`src/rtl/mu0_pkg.sv`:
```
// MU0 shared encodings: opcodes, ALU functions, mux selects, FSM states
// and the control vector the decoder produces.
package mu0_pkg;

    localparam logic [3:0] OP_LDA = 4'd0;
    localparam logic [3:0] OP_STA = 4'd1;
    localparam logic [3:0] OP_ADD = 4'd2;
    localparam logic [3:0] OP_SUB = 4'd3;
    localparam logic [3:0] OP_JMP = 4'd4;
    localparam logic [3:0] OP_JGE = 4'd5;
    localparam logic [3:0] OP_JNE = 4'd6;
    localparam logic [3:0] OP_STP = 4'd7;

    localparam logic [1:0] FS_Y   = 2'b00;
    localparam logic [1:0] FS_ADD = 2'b01;
    localparam logic [1:0] FS_INC = 2'b10;
    localparam logic [1:0] FS_SUB = 2'b11;

    localparam logic X_ACC   = 1'b0;
    localparam logic X_PC    = 1'b1;
    localparam logic Y_MEM   = 1'b0;
    localparam logic Y_IR    = 1'b1;
    localparam logic ADDR_PC = 1'b0;
    localparam logic ADDR_IR = 1'b1;

    typedef enum logic [1:0] {
        ST_FETCH = 2'd0,
        ST_EXEC  = 2'd1,
        ST_HALT  = 2'd2
    } state_t;

    typedef struct packed {
        logic       x_sel;
        logic       y_sel;
        logic       addr_sel;
        logic       pc_en;
        logic       ir_en;
        logic       acc_en;
        logic [1:0] alu_fs;
        logic       mem_rd;
        logic       mem_wr;
        logic       halted;
    } ctrl_t;

    localparam ctrl_t CTRL_IDLE = '0;

endpackage

```
`src/rtl/mu0_control_if.sv`:
```
// Control bus between the MU0 controller and its datapath.
// MU0_MEM_WAIT_EN adds the Mem_ready handshake from memory.
interface mu0_control_if;
    logic [3:0] F;
    logic       N;
    logic       Z;
    logic       X_sel;
    logic       Y_sel;
    logic       Addr_sel;
    logic       PC_En;
    logic       IR_En;
    logic       Acc_En;
    logic [1:0] ALU_fs;
    logic       Mem_rd;
    logic       Mem_wr;
    logic       Halted;
`ifdef MU0_MEM_WAIT_EN
    logic       Mem_ready;
`endif

    // controller side
    modport master (
        input  F, N, Z,
`ifdef MU0_MEM_WAIT_EN
        input  Mem_ready,
`endif
        output X_sel, Y_sel, Addr_sel, PC_En, IR_En, Acc_En,
        output ALU_fs, Mem_rd, Mem_wr, Halted
    );

    // datapath side
    modport slave (
        output F, N, Z,
`ifdef MU0_MEM_WAIT_EN
        output Mem_ready,
`endif
        input  X_sel, Y_sel, Addr_sel, PC_En, IR_En, Acc_En,
        input  ALU_fs, Mem_rd, Mem_wr, Halted
    );
endinterface

```
`src/rtl/mu0_decode.sv`:
```
// Purely combinational MU0 decoder: (state, opcode, flags) -> control vector.
module mu0_decode
    import mu0_pkg::*;
(
    input  state_t     state,
    input  logic [3:0] f,
    input  logic       n,
    input  logic       z,
    output ctrl_t      ctrl
);

    // Decode one control vector per cycle; anything not set stays 0.
    always_comb begin
        ctrl = CTRL_IDLE;
        unique case (state)
            ST_FETCH: begin
                ctrl.addr_sel = ADDR_PC;
                ctrl.mem_rd   = 1'b1;
                ctrl.ir_en    = 1'b1;
                ctrl.x_sel    = X_PC;
                ctrl.alu_fs   = FS_INC;
                ctrl.pc_en    = 1'b1;
            end
            ST_EXEC: begin
                // Conditional jumps fall back to an all-idle vector when not taken.
                if (f == OP_JMP || (f == OP_JGE && !n) || (f == OP_JNE && !z)) begin
                    ctrl.y_sel  = Y_IR;
                    ctrl.alu_fs = FS_Y;
                    ctrl.pc_en  = 1'b1;
                end else if (f == OP_LDA) begin
                    ctrl.addr_sel = ADDR_IR;
                    ctrl.mem_rd   = 1'b1;
                    ctrl.y_sel    = Y_MEM;
                    ctrl.alu_fs   = FS_Y;
                    ctrl.acc_en   = 1'b1;
                end else if (f == OP_STA) begin
                    ctrl.addr_sel = ADDR_IR;
                    ctrl.mem_wr   = 1'b1;
                end else if (f == OP_ADD || f == OP_SUB) begin
                    ctrl.addr_sel = ADDR_IR;
                    ctrl.mem_rd   = 1'b1;
                    ctrl.x_sel    = X_ACC;
                    ctrl.y_sel    = Y_MEM;
                    ctrl.alu_fs   = (f == OP_ADD) ? FS_ADD : FS_SUB;
                    ctrl.acc_en   = 1'b1;
                end
            end
            ST_HALT: ctrl.halted = 1'b1;
            default: ctrl = CTRL_IDLE;
        endcase
    end

endmodule

```
`src/rtl/mu0_control.sv`:
```
// MU0 fetch/execute controller: state register, next-state logic,
// reset gating of the control vector and optional memory wait states.
// Optional feature macro: MU0_MEM_WAIT_EN (adds Mem_ready stalls).
module mu0_control
    import mu0_pkg::*;
(
    input  logic          Clk,
    input  logic          nReset,
    mu0_control_if.master bus
);

    state_t state, state_nxt;
    ctrl_t  dec, ctrl;
    logic   stall;

    mu0_decode u_decode (
        .state (state),
        .f     (bus.F),
        .n     (bus.N),
        .z     (bus.Z),
        .ctrl  (dec)
    );

`ifdef MU0_MEM_WAIT_EN
    // A memory access that memory has not acknowledged holds the current state.
    assign stall = (dec.mem_rd | dec.mem_wr) & ~bus.Mem_ready;
`else
    assign stall = 1'b0;
`endif

    // Next state: FETCH->EXEC->FETCH, STP parks in HALT until reset.
    always_comb begin
        state_nxt = state;
        if (!stall) begin
            unique case (state)
                ST_FETCH: state_nxt = ST_EXEC;
                ST_EXEC:  state_nxt = (bus.F == OP_STP) ? ST_HALT : ST_FETCH;
                ST_HALT:  state_nxt = ST_HALT;
                default:  state_nxt = ST_FETCH;
            endcase
        end
    end

    // Output gating: stalls drop register enables, reset blanks everything at once.
    always_comb begin
        ctrl = dec;
        if (stall) begin
            ctrl.pc_en  = 1'b0;
            ctrl.ir_en  = 1'b0;
            ctrl.acc_en = 1'b0;
        end
        if (!nReset) ctrl = CTRL_IDLE;
    end

    // State register, asynchronously forced to FETCH.
    always_ff @(posedge Clk or negedge nReset) begin
        if (!nReset) state <= ST_FETCH;
        else         state <= state_nxt;
    end

    assign bus.X_sel    = ctrl.x_sel;
    assign bus.Y_sel    = ctrl.y_sel;
    assign bus.Addr_sel = ctrl.addr_sel;
    assign bus.PC_En    = ctrl.pc_en;
    assign bus.IR_En    = ctrl.ir_en;
    assign bus.Acc_En   = ctrl.acc_en;
    assign bus.ALU_fs   = ctrl.alu_fs;
    assign bus.Mem_rd   = ctrl.mem_rd;
    assign bus.Mem_wr   = ctrl.mem_wr;
    assign bus.Halted   = ctrl.halted;

endmodule
```
`src/flat_wrapper.sv`:
```
// flat-port wrapper written by rule: the top's interface ports become plain ports
module mu0_control_flat import mu0_pkg::*;
  (Clk, nReset, bus_F, bus_N, bus_Z, bus_X_sel, bus_Y_sel, bus_Addr_sel, bus_PC_En, bus_IR_En, bus_Acc_En, bus_ALU_fs, bus_Mem_rd, bus_Mem_wr, bus_Halted);
  mu0_control_if bus_i ();
  input  logic Clk;
  input  logic nReset;
  input wire logic [$bits(bus_i.F)-1:0] bus_F;
  input wire logic [$bits(bus_i.N)-1:0] bus_N;
  input wire logic [$bits(bus_i.Z)-1:0] bus_Z;
  output wire logic [$bits(bus_i.X_sel)-1:0] bus_X_sel;
  output wire logic [$bits(bus_i.Y_sel)-1:0] bus_Y_sel;
  output wire logic [$bits(bus_i.Addr_sel)-1:0] bus_Addr_sel;
  output wire logic [$bits(bus_i.PC_En)-1:0] bus_PC_En;
  output wire logic [$bits(bus_i.IR_En)-1:0] bus_IR_En;
  output wire logic [$bits(bus_i.Acc_En)-1:0] bus_Acc_En;
  output wire logic [$bits(bus_i.ALU_fs)-1:0] bus_ALU_fs;
  output wire logic [$bits(bus_i.Mem_rd)-1:0] bus_Mem_rd;
  output wire logic [$bits(bus_i.Mem_wr)-1:0] bus_Mem_wr;
  output wire logic [$bits(bus_i.Halted)-1:0] bus_Halted;
  assign bus_i.F = bus_F;
  assign bus_i.N = bus_N;
  assign bus_i.Z = bus_Z;
  assign bus_X_sel = bus_i.X_sel;
  assign bus_Y_sel = bus_i.Y_sel;
  assign bus_Addr_sel = bus_i.Addr_sel;
  assign bus_PC_En = bus_i.PC_En;
  assign bus_IR_En = bus_i.IR_En;
  assign bus_Acc_En = bus_i.Acc_En;
  assign bus_ALU_fs = bus_i.ALU_fs;
  assign bus_Mem_rd = bus_i.Mem_rd;
  assign bus_Mem_wr = bus_i.Mem_wr;
  assign bus_Halted = bus_i.Halted;
  mu0_control u_core (.Clk(Clk), .nReset(nReset), .bus(bus_i));
endmodule
```
`config.mk`:
```
export PLATFORM = asap7
export DESIGN_NAME = mu0_control_flat
export DESIGN_NICKNAME = d
export VERILOG_FILES = /design/src/rtl/mu0_pkg.sv /design/src/rtl/mu0_control_if.sv /design/src/rtl/mu0_decode.sv /design/src/rtl/mu0_control.sv /design/src/flat_wrapper.sv
export SDC_FILE = /design/constraint.sdc
export NUM_CORES = 1
export LEC_CHECK = 0
export BUFFER_PORTS_ARGS = -buffer_cell BUFx3_ASAP7_75t_R
export CAP_MARGIN = 10
export CELL_PAD_IN_SITES_DETAIL_PLACEMENT = 1
export CELL_PAD_IN_SITES_GLOBAL_PLACEMENT = 1
export CORE_AREA = 1 1 5.1 5.3
export CORNER = BC
export CTS_BUF_LIST = BUFx8_ASAP7_75t_R BUFx16f_ASAP7_75t_R
export CTS_CLUSTER_DIAMETER = 30
export CTS_CLUSTER_SIZE = 20
export DETAILED_ROUTE_END_ITERATION = 7
export DIE_AREA = 0 0 6.1 6.3
export PLACE_DENSITY_LB_ADDON = 0.1
export SETUP_SLACK_MARGIN = 15.0
export SLEW_MARGIN = 40
export SYNTH_ARGS = -nofsm -noshare
export SYNTH_HDL_FRONTEND = slang
export SYNTH_HIERARCHICAL = 1
export SYNTH_MINIMUM_KEEP_SIZE = 0
export SYNTH_SLANG_ARGS = --single-unit
export TNS_END_PERCENT = 50
```
`constraint.sdc`:
```
# times in ps, capacitances in fF
create_clock -name Clk -period 320 [get_ports Clk]
set_input_delay 32 -clock Clk [delete_from_list [all_inputs] [get_ports Clk]]
set_output_delay 32 -clock Clk [all_outputs]
set_load 1 [all_outputs]
```
After elaboration in Yosys (flattened, before gate mapping)

Index checks and enable logic that the tools add are counted.

Reductions and logical operators: 9
Equal/unequal tests: 9
Muxes and demuxes: 26

Operators by type and width:

| cell                 | count |
|---|---|
| $eq A4 B3 Y1 const B | 4 |
| $mux W1              | 13 |
| $mux W4              | 3 |
| $mux W11             | 1 |
| $mux W2              | 5 |
| $eq A4 B2 Y1 const B | 2 |
| $pmux W2 S3          | 1 |
| $pmux W3 S2          | 1 |
| $eq A4 B1 Y1 const B | 1 |
| $logic_not A4 Y1     | 1 |
| $pmux W2 S2          | 1 |
| $logic_or A1 B1 Y1   | 3 |
| $eq A2 B1 Y1 const B | 1 |
| $eq A2 B2 Y1 const B | 1 |
| $logic_and A1 B1 Y1  | 2 |
| $logic_not A1 Y1     | 2 |
| $logic_not A2 Y1     | 1 |
| $pmux W1 S2          | 1 |

Logic and storage cells: 45
Bits of input ports: 8
Bits in registers: 2

Longest topological paths before layout

Gate-level depths: netlist of the first run.

Depth in word-level cells: 8
Depth in mapped cells: 6

By module

Netlist of the first run, hierarchy kept.

By module, submodules not included:

| module      | sequential area each (um^2) | instances | area an instance (um^2) | cells an instance |
|---|---|---|---|---|
| mu0_control | 0.758                       | 1         | 2.406                   | 22 |
| mu0_decode  | 0.000                       | 1         | 1.866                   | 22 |

Worst setup path after synthesis of the first run

OpenSTA, ideal clock, no wires.

Path kind: register -> output
Start: register u_core.state[1]
End: output port bus_Mem_wr
Data required time: 288.0 ps
Path slack: 148.3 ps
Arrival time: 139.7 ps
Cell stages (with the launch flop): 7
Path through: DFFASRHQNx1 > INVx1 > INVx3 > AND4x1 > BUFx6f > AND3x2 > AND2x2

RTL lines:

| item                   | RTL line           | source |
|---|---|---|
| start, declared        | mu0_control.sv:12  | `state_t state, state_nxt;` |
| start signal, assigned | mu0_control.sv:58  | `else state <= state_nxt;` |
| end, declared          | flat_wrapper.sv:18 | `output wire logic [$bits(bus_i.Mem_wr)-1:0] bus_Mem_wr;` |

==> impl_metrics.csv, run 1 <==
group,metric,value,unit
status,status,"complete, no violations",
global_route,grt_pass1_vias,426,
power,total_power,0.128,mW
detailed_routing,drc_errors,0,
cts,clkTransAtPathRegs,6,ps
synthesis,ys_types,18,
cts,clockRootBuffer,"BUFx8",
die,die_width,6.10,microns
synthesis,yosysSeqAreaShare,17.7,%
detailed_routing,wl_m3,41,microns
cts,clock_latency,30,ps
sta,slew_viol_final,0,
synthesis,yosysWarnings,34,
layout,seqCellArea,0.758,sq um
cts,htreeDepth,1,
placed_design,dp_slack,136,ps
cts,clock_path_buffers,2,
sta,fin_skew,0.274,ps
min_path,hold_path.class,"input port to async pin",
sta,slew_headroom,89.2,%
power,seqPwrFrac,13.3,%
synthesis,synth_adder_area_share,0,%
cts,tritoncts,"built",
detailed_routing,totalWireLength,98,microns
synthesis,postSynthAreaPerCell,0.0971,sq um
worst_setup_path,crit_type,"register to primary output",
synthesis,syn_area,4.27,sq um
synthesis,synth_xor_area_share,0,%
synthesis,yosys.area_share.simple,50.5,%
synthesis,synth_comb_area_leader,"simple AND/OR/NAND/NOR gates",
layout,final_cells,94,
layout,top_regs,"u_core/state x2",
worst_setup_path,cp.required,288,ps
detailed_routing,vias,408,
cts,cts.sinks,2,
sta,worst_pin_slew,34.5,ps
cts,ctsHoldBuffers,1,
synthesis,ys_ff_latch,2,
placed_design,numPortBuffers,18,
sta,min_period_over_period,67.6,%
detailed_routing,top_layer,"M5",
power,power_density,18100,nW/um^2
cts,numCtsBuffers,3,
cts,cts_setup_buffers,0,
die,core,16.4,sq um
layout,largest_register_ffs,2,
synthesis,synth_cells,44,
worst_setup_path,crit_arrival,184,ps
detailed_routing,wl_per_cell,1.04,microns
layout,multiInputGateArea,2.76,sq um
sta,setup_slack,104,ps
layout,finalCoreUtilization,43.1,%
power,swShare,28.6,%
detailed_routing,first_iter_violations,0,
global_route,grt_max_degree,14,
sta,fmax,4.62,GHz
die,num_rows,15,
sta,rsz0062_at_grt,"no",
detailed_routing,ant_nets,0,
sta,tns,0,ps
synthesis,synth_compound_area_share,14.0,%
layout,drive_above_1_share,65.6,%
layout,nNetsFinal,74,
die,start_util,26.0,%
detailed_routing,dr.pass1.iters,1,
power,power_frac_comb,48.4,%
die,die_area,38.4,sq um
placed_design,place.gp.congestion,0.486,
placed_design,dp_cells,90,
global_route,grt_pass1_wl,171,microns
power,power.internal,0.0915,mW
layout,area_growth,65.5,%
worst_setup_path,start_kind,"register",
layout,num_antenna_cells,0,
power,p_switching,0.0367,mW
placed_design,hpwl,82.6,microns
sta,hold_violations,0,
worst_setup_path,critPathCaptureType,"primary output",
layout,regMostFlops,"u_core/state",
sta,setup_viol,0,
power,leakagePower,4.65,nW
detailed_routing,wl_m4,13,microns
worst_setup_path,cp_max_fo,6,
power,ir_drop,0.00194,V
global_route,grtUsageTotal,3.60,%
job,drv_cap,0,
die,ios,19,
cts,cts_resized,0,
die,die_y,6.30,microns
layout,num-fill-cells,129,
detailed_routing,m2Wirelength,35,microns
sta,min_period,216,ps
global_route,grt_overflow,0,
power,pwr-share-clk,38.3,%
detailed_routing,routed_via_density,4.34,
kinds of logic (layout without fill, tap and decap cells):
family                 count (synthesis)  in the layout
buffers and inverters                 11             30
other                                  1              2
AND/OR/NAND/NOR                       24             24
AO/OA/AOI/OAI                          6              6
flip-flops                             2              2
Yosys cell counts, drive strengths merged:
master     count  area share [%]
AND3           4             8.5
INV            8             9.9
DFFASRHQN      2              18
AND4           1             2.4
NOR2           1             2.0
BUF            3             6.8
NAND2          1             2.0
OAI21          1             2.7
TIEHI          1             1.0
AO21           4             8.5
AO32           1             2.7
AND2          16              33
AND5           1             2.7
placed cells by master, fill, tap and decap left out, drive strengths merged:
cell type,count
BUF,22
AND3,4
AO32,1
AND4,1
OAI21,1
AND2,16
TIEHI,2
DFFASRHQN,2
INV,8
AO21,4
AND5,1
NAND2,1
NOR2,1
cell type report:
class	count	area share (%)
clock buffer	3	7.42
tie	2	1.24
inverter	8	5.98
sequential	2	10.7
tap	30	12.4
multi-input combinational	30	39.0
timing repair buffer	19	23.3
per-layer routing:
metal	vias up	global-route usage [%]
M5	0	2.83
M1	175	-
M2	200	6.95
M4	9	2.41
M3	24	5.86
M6	0	0
M7	-	0
worst paths after layout:
path / startpoint / end / slack [ps] / cells after the start
min reg2reg: u_core/state[1]$_DFF_PN0_ / u_core/state[0]$_DFF_PN0_ / 49 / 1
max: u_core/state[1]$_DFF_PN0_ / bus_Mem_wr / 104 / 6
max reg2reg: u_core/state[0]$_DFF_PN0_ / u_core/state[1]$_DFF_PN0_ / 201 / 3
max in group asynchronous: nReset / u_core/state[0]$_DFF_PN0_ / 301 / 2
min in group Clk: bus_F[3] / u_core/state[1]$_DFF_PN0_ / 33 / 4
min: nReset / u_core/state[1]$_DFF_PN0_ / 11 / 2
critical path, cell delays in order (launching register included):
cell and delay [ps]:
DFFASRHQNx1 43, INVx1 19, INVx3 10, AND4x1 33, AND3x2 22, AND2x2 14
BUFx3 12
power by group through the flow:
| stage | registers (mW) | clock network, mW | logic (mW) |
|---|---|---|---|
| after floorplan | 0.0169 | 0 | 0.0469 |
| after global placement | 0.0172 | 0 | 0.0625 |
| after detailed placement | 0.0171 | 0 | 0.0625 |
| after CTS | 0.0171 | 0.0493 | 0.0628 |
| after global routing | 0.0172 | 0.0508 | 0.0655 |
| final | 0.0170 | 0.0491 | 0.0621 |
through the flow:
step	hold WS (ps)	cell area, sq um
2_1_floorplan	15.1	4.32
3_3_place_gp	35.6	6.47
3_5_place_dp	35.7	6.47
4_1_cts	11.2	7.07
5_1_grt	11.5	7.07
6_report	10.6	7.07
(Power assumes the default switching activity.)
==> inputs of run 2 (changes only) <==
- CORE_AREA: 1 1 5.1 5.3 -> not set
- CORE_MARGIN: not set -> 1
- CORE_UTILIZATION: not set -> 26
- DIE_AREA: 0 0 6.1 6.3 -> not set
- clock period: 320 -> 180 ps (I/O delays scaled with it)
==> run 2 against run 1 <==
  * The run now ends with negative hold slack, negative setup slack unresolved
  * Combinational power grew 96%
  * Critical path depth is the same
  * Die area shrank 4.7%
  * Sequential power grew 74%
  * First-iteration DRC count grew 4
  * Hold slack lost 11 ps
  * Non-clock buffer count grew 3
  * Critical endpoint unchanged
  * Final area grew 3.3%
  * Sequential share of layout area shrank 0.34 points
  * Via count shrank 2.0%
==> impl_metrics.csv, run 2 (same netlist as run 1, synthesis figures left out) <==
group,metric,value,unit
worst_setup_path,crit_type,"register to primary output",
die,die_width,6.05,microns
job,drv_cap,0,
die,core,15.1,sq um
power,power_density,32500,nW/um^2
detailed_routing,wl_m3,43,microns
worst_setup_path,r2r_setup_slack,63,ps
layout,finalCoreUtilization,48.4,%
placed_design,numPortBuffers,18,
global_route,grt_pass1_wl,162,microns
layout,nNetsFinal,77,
power,power_frac_comb,51.4,%
status,status,"complete, but fails checks",
worst_setup_path,cp.required,162,ps
detailed_routing,ant_nets,0,
worst_setup_path,r2r_start,"u_core/state[0]$_DFF_PN0_",
layout,num_antenna_cells,0,
worst_setup_path,cp.depth,6,
detailed_routing,wl_per_cell,1.00,microns
power,ir_drop,0.00565,V
sta,tns,-32.4,ps
sta,fmax,5.30,GHz
worst_setup_path,cp_max_fo,6,
cts,clock_latency,30,ps
detailed_routing,m2Wirelength,32,microns
power,pwr-share-clk,36.2,%
power,leakagePower,4.99,nW
placed_design,post_dp_cell_area,6.50,sq um
die,die_y,6.05,microns
die,start_util,28.3,%
placed_design,hpwl,79.1,microns
detailed_routing,dr.pass1.iters,2,
sta,hold_slack,-0.0416,ps
cts,clockRootBuffer,"BUFx8",
layout,design_area,7.30,sq um
layout,area_growth,71.0,%
detailed_routing,vias,400,
detailed_routing,drc_errors,0,
detailed_routing,wl_m4,13,microns
worst_setup_path,start_kind,"register",
worst_setup_path,path_cells,"INVx2, INVx3, AND4x2, AND3x2, AND2x2, BUFx3",
power,swShare,27.9,%
cts,tritoncts,"built",
die,ios,19,
layout,largest_register_ffs,2,
layout,regMostFlops,"u_core/state",
worst_setup_path,reg2reg_to,"u_core/state[1]$_DFF_PN0_",
sta,setup_viol,7,
worst_setup_path,cp_top_family,"simple AND/OR/NAND/NOR gates",
layout,final_common_cell,"BUFx3",
placed_design,place.gp.congestion,0.473,
worst_setup_path,crit_buf_inv,3,
global_route,grt_pass1_vias,449,
sta,hold_violations,1,
cts,cts.sinks,2,
sta,setup_slack,-8.71,ps
worst_setup_path,crit_arrival,171,ps
die,num_rows,14,
global_route,grt_max_degree,13,
worst_setup_path,r2r_cells,3,
sta,slew_viol_final,0,
power,seqPwrFrac,12.4,%
worst_setup_path,critPathCaptureType,"primary output",
status,violations,"negative hold slack, negative setup slack",
sta,fin_skew,0.277,ps
cts,htreeDepth,1,
detailed_routing,totalWireLength,95,microns
power,p_switching,0.0662,mW
global_route,grt_overflow,0,
sta,min_period_over_period,105,%
worst_setup_path,critPathSlowestCell,"DFFASRHQNx1",
sta,worst_pin_slew,30.9,ps
layout,layout_common_cells,"21 x BUFx3, 16 x AND2x2, 5 x INVx1",
detailed_routing,first_iter_violations,4,
min_path,hold_path.class,"input port to async pin",
cts,numCtsBuffers,3,
die,die_area,36.6,sq um
sta,min_period,189,ps
power,power.internal,0.171,mW
sta,slew_headroom,90.4,%
cts,clkTransAtPathRegs,6,ps
global_route,grtUsageTotal,3.46,%
sta,rsz0062_at_grt,"yes",
detailed_routing,routed_via_density,4.21,
worst_setup_path,max_stage_delay,45,ps
cts,clock_path_buffers,2,
layout,top_regs,"u_core/state x2",
layout,drive_above_1_share,70.1,%
[run 2: cell types whose count changed in the layout (fill, tap and decap cells not counted), sizes merged]
cell,change
BUF,+3
[run 2: metrics by stage]
step / hold slack, ps / instances / worst slack [ps] / total power, mW
6_report: -0.0416 / 95 / -8.71 / 0.238
4_1_cts: 0.241 / 95 / -10.2 / 0.240
3_3_place_gp: 21.6 / 89 / 17.3 / 0.144
5_1_grt: 1.29 / 95 / -12.5 / 0.247
3_5_place_dp: 21.5 / 89 / 16.0 / 0.144
2_1_floorplan: 1.10 / 45 / 22.3 / 0.114
[run 2: worst max path at each step]
stage | start | slack [ps] | endpoint
2_1_floorplan | u_core/state[1]$_DFF_PN0_ | 22 | bus_Mem_wr
3_3_place_gp | u_core/state[1]$_DFF_PN0_ | 17 | bus_Mem_wr
3_5_place_dp | u_core/state[1]$_DFF_PN0_ | 16 | bus_Mem_wr
4_1_cts | u_core/state[1]$_DFF_PN0_ | -10 | bus_Mem_wr
5_1_grt | u_core/state[1]$_DFF_PN0_ | -13 | bus_Y_sel
6_report | u_core/state[1]$_DFF_PN0_ | -9 | bus_Mem_wr
[run 2: area by class of cell]
class / instances / area (sq um)
well taps: 28 / 0.816
inverters: 8 / 0.437
repair buffers: 22 / 1.91
clock buffers: 3 / 0.525
flip-flops and latches: 2 / 0.758
fillers: 122 / 7.80
multi-input cells: 30 / 2.77
tie cells: 2 / 0.0875
[run 2: layer usage]
metal	up-vias	share of wire, %	track usage, %
M3	19	45	7.04
M2	191	34	5.86
M4	9	14	2.27
M5	0	5.3	1.84
M1	181	-	-
M6	0	0	0
M7	-	0	0
[run 2: power groups by stage]
stage	clock (mW)	combinational, mW	sequential, mW
detailed placement	0	0.113	0.0307
floorplan	0	0.0834	0.0301
CTS	0.0864	0.124	0.0296
finish	0.0860	0.122	0.0296
global route	0.0882	0.128	0.0300
global placement	0	0.113	0.0306
[run 2: repair_timing]
item | in CTS | in global routing
hold buffers | 1 | 0
endpoints found under the setup margin | 11 | 11
resized for setup | 2 | 0
pin swaps | 2 | 2
endpoints found under the hold margin | 2 | 0
setup buffers | 2 | 0
==> inputs of run 3 (changes only) <==
- RECOVER_POWER: not set -> 100
==> run 3 against run 2 <==
  * The run still ends with negative hold slack, negative setup slack unresolved
  * Count of clock-buffer cells in the layout did not move
  * Sequential power barely moved
  * Sequential cell count did not move
  * Hold slack did not move
  * Via count did not move
  * Utilization fell by 0.097 points
  * Global-route usage did not move
  * Die area did not move
  * Total power fell by 0.46%
  * Clock power barely moved
  * Fmax did not move
  * Largest cell class unchanged
==> impl_metrics.csv, run 3 (same netlist as run 1, synthesis figures left out) <==
group,metric,value,unit
detailed_routing,m2Wirelength,32,microns
global_route,grtUsageTotal,3.46,%
detailed_routing,wl_m3,43,microns
global_route,grt_pass1_wl,162,microns
sta,tns,-32.4,ps
detailed_routing,drc_errors,0,
worst_setup_path,crit_type,"register to primary output",
sta,fmax,5.30,GHz
layout,regMostFlops,"u_core/state",
status,violations,"negative hold slack, negative setup slack",
worst_setup_path,endpoint,"bus_Mem_wr",
sta,min_period_over_period,105,%
cts,clockRootBuffer,"BUFx8",
sta,hold_slack,-0.0416,ps
worst_setup_path,r2r_cells,3,
die,die_width,6.05,microns
sta,fin_skew,0.277,ps
die,start_util,28.3,%
cts,htreeDepth,1,
placed_design,hpwl,79.1,microns
layout,largest_register_ffs,2,
layout,nNetsFinal,77,
job,drv_cap,0,
worst_setup_path,cp.required,162,ps
global_route,grt-busiest-layer,"M3",
cts,cts.sinks,2,
worst_setup_path,crit_buf_inv,3,
global_route,grt_pass1_vias,449,
worst_setup_path,path_cells,"INVx2, INVx3, AND4x2, AND3x2, AND2x2, BUFx3",
detailed_routing,vias,400,
sta,slew_viol_final,0,
die,ios,19,
layout,num_antenna_cells,0,
global_route,m4_usage,2.27,%
worst_setup_path,r2r_start,"u_core/state[0]$_DFF_PN0_",
worst_setup_path,crit_arrival,171,ps
worst_setup_path,start_kind,"register",
sta,worst_pin_slew,30.9,ps
layout,final_common_cell,"BUFx3",
detailed_routing,wl_m4,13,microns
status,status,"complete, but fails checks",
placed_design,dp_cells,89,
power,ir_drop,0.00548,V
cts,clock_path_buffers,2,
detailed_routing,first_iter_violations,4,
worst_setup_path,cp.depth,6,
worst_setup_path,cp_top_family,"simple AND/OR/NAND/NOR gates",
detailed_routing,dr.pass1.iters,2,
worst_setup_path,startpoint,"u_core/state[1]$_DFF_PN0_",
die,die_area,36.6,sq um
detailed_routing,totalWireLength,95,microns
layout,drive_above_1_share,70.1,%
global_route,m3_usage,7.04,%
sta,rsz0062_at_grt,"yes",
min_path,hold_path.class,"input port to async pin",
global_route,grt_max_degree,13,
worst_setup_path,reg2reg_to,"u_core/state[1]$_DFF_PN0_",
cts,clock_latency,30,ps
cts,clkTransAtPathRegs,6,ps
power,leakagePower,4.97,nW
sta,min_period,189,ps
layout,layout_common_cells,"20 x BUFx3, 16 x AND2x2, 5 x INVx1",
placed_design,place.gp.congestion,0.473,
detailed_routing,wl_per_cell,1.00,microns
cts,numCtsBuffers,3,
sta,hold_violations,1,
die,core,15.1,sq um
power,power_density,32500,nW/um^2
global_route,use_m2,5.86,%
worst_setup_path,r2r_setup_slack,63,ps
die,num_rows,14,
detailed_routing,routed_via_density,4.21,
layout,top_regs,"u_core/state x2",
sta,slew_headroom,90.4,%
worst_setup_path,critPathSlowestCell,"DFFASRHQNx1",
layout,area_growth,70.6,%
layout,final_cells,95,
worst_setup_path,max_stage_delay,45,ps
placed_design,numPortBuffers,18,
sta,setup_slack,-8.71,ps
detailed_routing,ant_nets,0,
cts,tritoncts,"built",
sta,setup_viol,7,
worst_setup_path,critPathCaptureType,"primary output",
die,die_y,6.05,microns
worst_setup_path,cp_max_fo,6,
global_route,grt_overflow,0,
## run 3: cell types whose count changed in the layout (fill, tap and decap cells not counted)
cell,previous run,this run
BUFx2,1,2
BUFx3,21,20
## run 3: power breakdown
group | internal, mW | switching, mW | total (mW) | leakage, nW
logic | 0.0730 | 0.0481 | 0.121 | 4.29
clock network | 0.0747 | 0.0112 | 0.0860 | 0.457
registers | 0.0227 | 0.00682 | 0.0296 | 0.222
total | 0.170 | 0.0661 | 0.237 | 4.97
## run 3: area by class of cell
| class | count | area, sq um |
|---|---|---|
| Tie cell | 2 | 0.0875 |
| Tap cell | 28 | 0.816 |
| Clock buffer | 3 | 0.525 |
| Inverter | 8 | 0.437 |
| Fill cell | 123 | 7.81 |
| Sequential cell | 2 | 0.758 |
| Timing Repair Buffer | 22 | 1.90 |
| Multi-Input combinational cell | 30 | 2.77 |
## run 3: metal layers
layer | vias to the layer above | part of all wire (%)
M1 | 181 | -
M2 | 191 | 34
M3 | 19 | 45
M4 | 9 | 14
M5 | 0 | 5.3
M6 | 0 | 0
M7 | - | 0
## run 3: worst min path at each step
stage,start,to,slack [ps],depth (start not counted)
final,nReset,u_core/state[1]$_DFF_PN0_,-0.04,2
after detailed placement,nReset,u_core/state[0]$_DFF_PN0_,22,1
after global routing,nReset,u_core/state[1]$_DFF_PN0_,1,2
after CTS,nReset,u_core/state[1]$_DFF_PN0_,0.2,2
after floorplan,nReset,u_core/state[0]$_DFF_PN0_,1,0
after global placement,nReset,u_core/state[0]$_DFF_PN0_,22,1
## run 3: repair_timing
action | CTS | global route
setup buffers | 2 | 0
gates cloned | 0 | 0
pin swaps | 2 | 2
hold endpoints to repair | 2 | 0
hold buffers | 1 | 0
resized for setup | 2 | 0
endpoints found under the setup margin | 11 | 11
## run 3: per-stage QoR
stage | cell area (sq um) | total power, mW | setup slack [ps] | utilization [%]
detailed placement | 6.50 | 0.144 | 16.0 | 43.1
finish | 7.29 | 0.237 | -8.71 | 48.3
floorplan | 4.32 | 0.114 | 22.3 | -
global placement | 6.50 | 0.144 | 17.3 | 43.1
global route | 7.29 | 0.245 | -12.5 | 48.3
CTS | 7.30 | 0.240 | -10.2 | 48.4
